File: src/rtl/phase_ctrl_if.sv
// Control/handshake bundle between the phase controller and its datapath/memory side.
// master drives the commands, instruction word and memory ack; slave is the controller.
interface phase_ctrl_if;
  logic        run;
  logic        step;
  logic        stop;
  logic [31:0] ir;
  logic        mem_ack;
  logic [4:0]  phase;
  logic        mem_req;
  logic        ir_we;
  logic        pc_we;
  logic        halted;
  logic        timeout;
  logic [15:0] instr_count;

  modport master (
    output run, step, stop, ir, mem_ack,
    input  phase, mem_req, ir_we, pc_we, halted, timeout, instr_count
  );

  modport slave (
    input  run, step, stop, ir, mem_ack,
    output phase, mem_req, ir_we, pc_we, halted, timeout, instr_count
  );
endinterface

File: src/rtl/phase_ctrl.sv
// Instruction phase sequencer: IDLE -> F -> R -> X -> (M) -> W with run/step/stop
// control, bounded memory waits (timeout halts) and a retired-instruction counter.
module phase_ctrl #(
  parameter int TIMEOUT = 255
) (
  input logic         clk,
  input logic         rst_n,
  phase_ctrl_if.slave bus
);

  localparam int WW = (TIMEOUT < 2) ? 1 : $clog2(TIMEOUT);
  localparam logic [WW-1:0] LAST = WW'(TIMEOUT - 1);

  typedef enum logic [2:0] {
    S_IDLE, S_F, S_R, S_X, S_M, S_W, S_HALT
  } state_t;

  state_t        state, nxt;
  logic          step_mode;
  logic [WW-1:0] wcnt;
  logic [15:0]   instr_cnt;
  logic [4:0]    phase_q;
  logic          mem_req_q, pc_we_q, halted_q, timeout_q;
  logic          waiting, expired;
  logic          unused_ir;

  assign unused_ir = ^bus.ir[26:0];

  // wcnt holds completed wait cycles; an ack in the final allowed cycle still wins
  assign waiting = (state == S_F || state == S_M) && !bus.mem_ack;
  assign expired = waiting && (wcnt == LAST);

  always_comb begin
    nxt = state;
    case (state)
      S_IDLE: if (bus.run || bus.step) nxt = S_F;
      S_F: begin
        if (bus.mem_ack)  nxt = S_R;
        else if (expired) nxt = S_HALT;
      end
      S_R: nxt = S_X;
      S_X: nxt = (bus.ir[31:28] == 4'b0100) ? S_M : S_W;
      S_M: begin
        if (bus.mem_ack)  nxt = S_W;
        else if (expired) nxt = S_HALT;
      end
      S_W: begin
        if (bus.ir[31:27] == 5'b11111)   nxt = S_HALT;
        else if (step_mode || bus.stop) nxt = S_IDLE;
        else                            nxt = S_F;
      end
      default: nxt = state;
    endcase
  end

  always_ff @(posedge clk) begin
    if (!rst_n) begin
      state     <= S_IDLE;
      step_mode <= 1'b0;
      wcnt      <= '0;
      instr_cnt <= '0;
      phase_q   <= '0;
      mem_req_q <= 1'b0;
      pc_we_q   <= 1'b0;
      halted_q  <= 1'b0;
      timeout_q <= 1'b0;
    end else begin
      state <= nxt;
      if (state == S_IDLE && bus.run)       step_mode <= 1'b0;
      else if (state == S_IDLE && bus.step) step_mode <= 1'b1;
      if (nxt != state)  wcnt <= '0;
      else if (waiting)  wcnt <= wcnt + 1'b1;
      if (expired)       timeout_q <= 1'b1;
      if (state == S_W)  instr_cnt <= instr_cnt + 16'd1;
      case (nxt)
        S_F:     phase_q <= 5'b00001;
        S_R:     phase_q <= 5'b00010;
        S_X:     phase_q <= 5'b00100;
        S_M:     phase_q <= 5'b01000;
        S_W:     phase_q <= 5'b10000;
        default: phase_q <= 5'b00000;
      endcase
      mem_req_q <= (nxt == S_F) || (nxt == S_M);
      pc_we_q   <= (nxt == S_W);
      halted_q  <= (nxt == S_HALT);
    end
  end

  assign bus.phase       = phase_q;
  assign bus.mem_req     = mem_req_q;
  assign bus.ir_we       = (state == S_F) && bus.mem_ack;
  assign bus.pc_we       = pc_we_q;
  assign bus.halted      = halted_q;
  assign bus.timeout     = timeout_q;
  assign bus.instr_count = instr_cnt;

endmodule
File: src/flat_wrapper.sv
// flat-port wrapper written by rule: the top's interface ports become plain ports
module phase_ctrl_flat 
#(
  parameter int TIMEOUT = 255
)
  (clk, rst_n, bus_run, bus_step, bus_stop, bus_ir, bus_mem_ack, bus_phase, bus_mem_req, bus_ir_we, bus_pc_we, bus_halted, bus_timeout, bus_instr_count);
  phase_ctrl_if bus_i ();
  input logic clk;
  input logic rst_n;
  input wire logic [$bits(bus_i.run)-1:0] bus_run;
  input wire logic [$bits(bus_i.step)-1:0] bus_step;
  input wire logic [$bits(bus_i.stop)-1:0] bus_stop;
  input wire logic [$bits(bus_i.ir)-1:0] bus_ir;
  input wire logic [$bits(bus_i.mem_ack)-1:0] bus_mem_ack;
  output wire logic [$bits(bus_i.phase)-1:0] bus_phase;
  output wire logic [$bits(bus_i.mem_req)-1:0] bus_mem_req;
  output wire logic [$bits(bus_i.ir_we)-1:0] bus_ir_we;
  output wire logic [$bits(bus_i.pc_we)-1:0] bus_pc_we;
  output wire logic [$bits(bus_i.halted)-1:0] bus_halted;
  output wire logic [$bits(bus_i.timeout)-1:0] bus_timeout;
  output wire logic [$bits(bus_i.instr_count)-1:0] bus_instr_count;
  assign bus_i.run = bus_run;
  assign bus_i.step = bus_step;
  assign bus_i.stop = bus_stop;
  assign bus_i.ir = bus_ir;
  assign bus_i.mem_ack = bus_mem_ack;
  assign bus_phase = bus_i.phase;
  assign bus_mem_req = bus_i.mem_req;
  assign bus_ir_we = bus_i.ir_we;
  assign bus_pc_we = bus_i.pc_we;
  assign bus_halted = bus_i.halted;
  assign bus_timeout = bus_i.timeout;
  assign bus_instr_count = bus_i.instr_count;
  phase_ctrl #(.TIMEOUT(TIMEOUT)) u_core (.clk(clk), .rst_n(rst_n), .bus(bus_i));
endmodule
File: config.mk
export PLATFORM = ihp-sg13g2
export DESIGN_NAME = phase_ctrl_flat
export DESIGN_NICKNAME = d
export VERILOG_FILES = /design/src/rtl/phase_ctrl_if.sv /design/src/rtl/phase_ctrl.sv /design/src/flat_wrapper.sv
export SDC_FILE = /design/constraint.sdc
export NUM_CORES = 1
export LEC_CHECK = 0
export ABC_AREA = 0
export BUFFER_PORTS_ARGS = -buffer_cell sg13g2_buf_2
export CAP_MARGIN = 20
export CORE_AREA = 24 24 131 134
export DETAILED_ROUTE_END_ITERATION = 16
export DIE_AREA = 0 0 155 158
export PLACE_DENSITY = 0.53
export SYNTH_ARGS = -nofsm -noshare
export SYNTH_HDL_FRONTEND = slang
export SYNTH_SLANG_ARGS = --single-unit
File: constraint.sdc
create_clock -name clk -period 4.3 [get_ports clk]
set_input_delay 0.215 -clock clk [delete_from_list [all_inputs] [get_ports clk]]
set_output_delay 0.215 -clock clk [all_outputs]
set_load 0.005 [all_outputs]
==> results.txt <==
The run finished with clean final reports. The die extent in x is between 150 and 200 um. Clock tree synthesis found a total of 37 sinks.

The worst endpoint required time is between 4000 and 5000 ps. The final weighted congestion of routability-driven global placement came out at 0.485. The critical path capture point type is a register. Summing over every cut layer, the via total after detailed routing is 1386. The delay contributed by the slowest stage of the critical path is around 300 ps. The final-report setup violation count is 0.

The tree is rooted in a sg13g2_buf_4. The overall fraction of global-route tracks in use is 0.0345. The number of detailed-route iterations in the first pass is 4. The via count of the first global-routing pass came out at around 1.4k. In the post-synthesis netlist, the biggest area contributors are sg13g2_dfrbpq_1, sg13g2_nor2_1, sg13g2_xor2_1. Wire segments on Metal4 add up to 1 um in the final route.

The placed instance area came out at 3900 um^2. The count of state elements after synthesis is 37. Walking the worst path, the cells encountered are nand3b_1, nor4_2, and4_1, nand4_1, xor2_1, nor2_1. The transition time at the pin with the least slew margin came out at ~450 ps. The post-layout minimum cycle time is 1600 ps. The worst setup slack before clock tree synthesis is 2710 ps.

The worst register-to-register path begins at u_core.state[2]. The count of nets left with antenna violations once routing finished came out at 0. The average footprint of a synthesized cell came out at 17.3 um^2. The finished cells cover ~4000 um^2. The clock arrives with between 2 and 3 ps of skew. The library cells used most frequently in the layout, excluding fill and tap cells, are sg13g2_dfrbpq_1, sg13g2_tiehi, sg13g2_buf_2.

The path class of the tightest hold or removal check is in -> reg. Setup repair after global routing left no endpoint under its margin. The final routed wirelength across all metal layers came out at ~5600 um.

The wire length of the first global-routing pass is slightly above 9000 um. The pin count of the biggest net entering global routing is 9. The worst hold slack is 163 ps. The initial cell density of the core came out at 0.295.

The arrival time reported for the critical path endpoint is about 1700 ps. Summed over all failing endpoints, the final setup total negative slack is 0 ps. The highest net fanout along the worst path came out at 7. The overall overflow remaining after global route is 0. Of the post-synthesis cell area, the dominant cell type holds 0.545. The total core area is around 11000 um^2. The cell family contributing the most delay on the critical path is simple AND/OR/NAND/NOR gates. The summed instance area of the synthesized netlist is about 3300 um^2. The setup slack of the critical path after layout is 2700 ps.

Detailed routing placed a total of between 2000 and 2500 um of wire on Metal3. The average vias per placed instance is 5.02. For this design, the slowest cell found on the critical path is sg13g2_and4_1. For this run, the number of Yosys warnings is 1. The highest clock rate came out at between 0.6 and 0.7 GHz. The count of input and output buffers is 36.

The estimated wirelength of the detail-placed design is approximately 4400 um. The number of hold buffers added after cts came out at 0. The final-report max-slew violation count came out at 0. Clock-pin slew was measured on the worst setup and hold paths at 40 ps. The total power density per cell area came out at 170 nW/um^2. The relative slew slack is 0.822. The full die area came out at about 24000 um^2. The max-fanout violation count is 0. The longest clock path from root to sink contains 2 buffers. The number of buffers added by the clock tree synthesis step is 9.

The insertion delay to the later sink of the worst-skew pair came out at 220 ps. The number of max-cap violations came out at 0. TritonCTS built the clock tree. The startpoint of the most critical hold path is rst_n. The number of remaining DRC errors is 0. Post-CTS timing repair inserted 0 buffers for setup. The final cycle utilization of the critical path is 0.373. The fraction of layout cells with a size suffix above 1 came out at 0.167. In the synthesized netlist, the number of instances is ~190. The critical path is of the reg -> reg type. Measured along the y axis, the die boundary spans between 150 and 200 um. The synthesis-to-layout area growth is 21.6%. The number of buffer and inverter instances along the worst setup path is 0. For this run, the post-layout net count is between 300 and 400. The number of well taps is 0. The I/O pin count is 64. The number of library cell types mapped by synthesis came out at 26. The total chip power is between 0.6 and 0.7 mW. The fraction of the yosys area taken by sequential cells is 0.545. In this run, post-CTS repair resized a total of 0 instances. The post-route Metal2 wirelength is 3260 um. The number of antenna violations at the first check in global routing is 0. The detailed router's first-iteration violation count is between 60 and 70. Summed over all cells, the static leakage comes to about 460 nW.

The number of levels in the clock H-tree came out at 3. The placement row count came out at 28. The largest total area in the synthesized netlist belongs to sg13g2_dfrbpq_1. STA classifies the critical path startpoint as a register. Tracing the worst setup path back leads to its startpoint at u_core.state[2]. The total inserted antenna cells is 0.

In the synthesized netlist the dominant register cell turns out to be sg13g2_dfrbpq_1. The number of failing hold endpoints at the final stage is 0. The worst supply voltage drop on vdd is 1.28 mV. The routed wire length per instance is between 20 and 25 um.
[layout make-up]
| cell class | count | area [um^2] |
|---|---|---|
| fillers | 747 | 7240 |
| flip-flops and latches | 37 | 1810 |
| multi-input cells | 139 | 1400 |
| repair buffers | 42 | 370 |
| tie cells | 37 | 269 |
| clock buffers | 9 | 131 |
| inverters | 9 | 49.0 |
| clock inverters | 3 | 16.3 |
[power breakdown]
group | internal, mW | total [mW] | switching (mW)
clock network | 0.0786 | 0.156 | 0.0766
registers | 0.477 | 0.481 | 0.00348
logic | 0.0195 | 0.0505 | 0.0310
total | 0.575 | 0.687 | 0.111
[routing by layer]
metal	vias to the layer above	GRT usage	part of all wire
Metal3	2	0.0503	0.41
Metal2	580	0.0931	0.59
Metal5	-	0	0
Metal4	0	0	0.00018
Metal1	804	-	-
[metrics by stage]
stage          std cells   util
3_3_place_gp         264  0.345
2_1_floorplan        228      -
5_1_grt              276  0.358
4_1_cts              276  0.358
3_5_place_dp         264  0.345
6_report             276  0.358
[logic make-up after synthesis]
logic type / count (synthesis) / share of synthesized area
AND/OR/NAND/NOR: 99 / 0.263
AO/OA/AOI/OAI: 15 / 0.0475
XOR/XNOR: 25 / 0.109
buffers and inverters: 15 / 0.0328
other: 1 / 0.00218
flip-flops: 37 / 0.545
[cells in the mapped netlist (all sizes together) (4+ instances only)]
| master | count |
|---|---|
| a21oi | 7 |
| nor4 | 4 |
| nand3 | 9 |
| buf | 6 |
| nor3 | 8 |
| and2 | 7 |
| nand2 | 17 |
| xor2 | 16 |
| nor2b | 5 |
| xnor2 | 9 |
| nor2 | 33 |
| nand4 | 7 |
| dfrbpq | 37 |
| inv | 9 |
[flip-flops by register name, indices dropped and copies added (netlist names)]
name / flops
u_core.bus.halted: 1
u_core.bus.instr_count: 16
u_core.bus.mem_req: 1
u_core.bus.pc_we: 1
u_core.bus.phase: 5
u_core.bus.timeout: 1
u_core.state: 3
u_core.step_mode: 1
u_core.wcnt: 8
[worst paths after layout]
kind,end,cells past startpoint,slack (ps)
hold reg to reg,u_core.bus.timeout,2,290
setup reg to reg,u_core.bus.instr_count[15],6,2700
hold / removal,u_core.bus.instr_count[2],2,160
setup / recovery,u_core.bus.instr_count[15],6,2700
No activity file was read; power rests on OpenSTA's default activity.
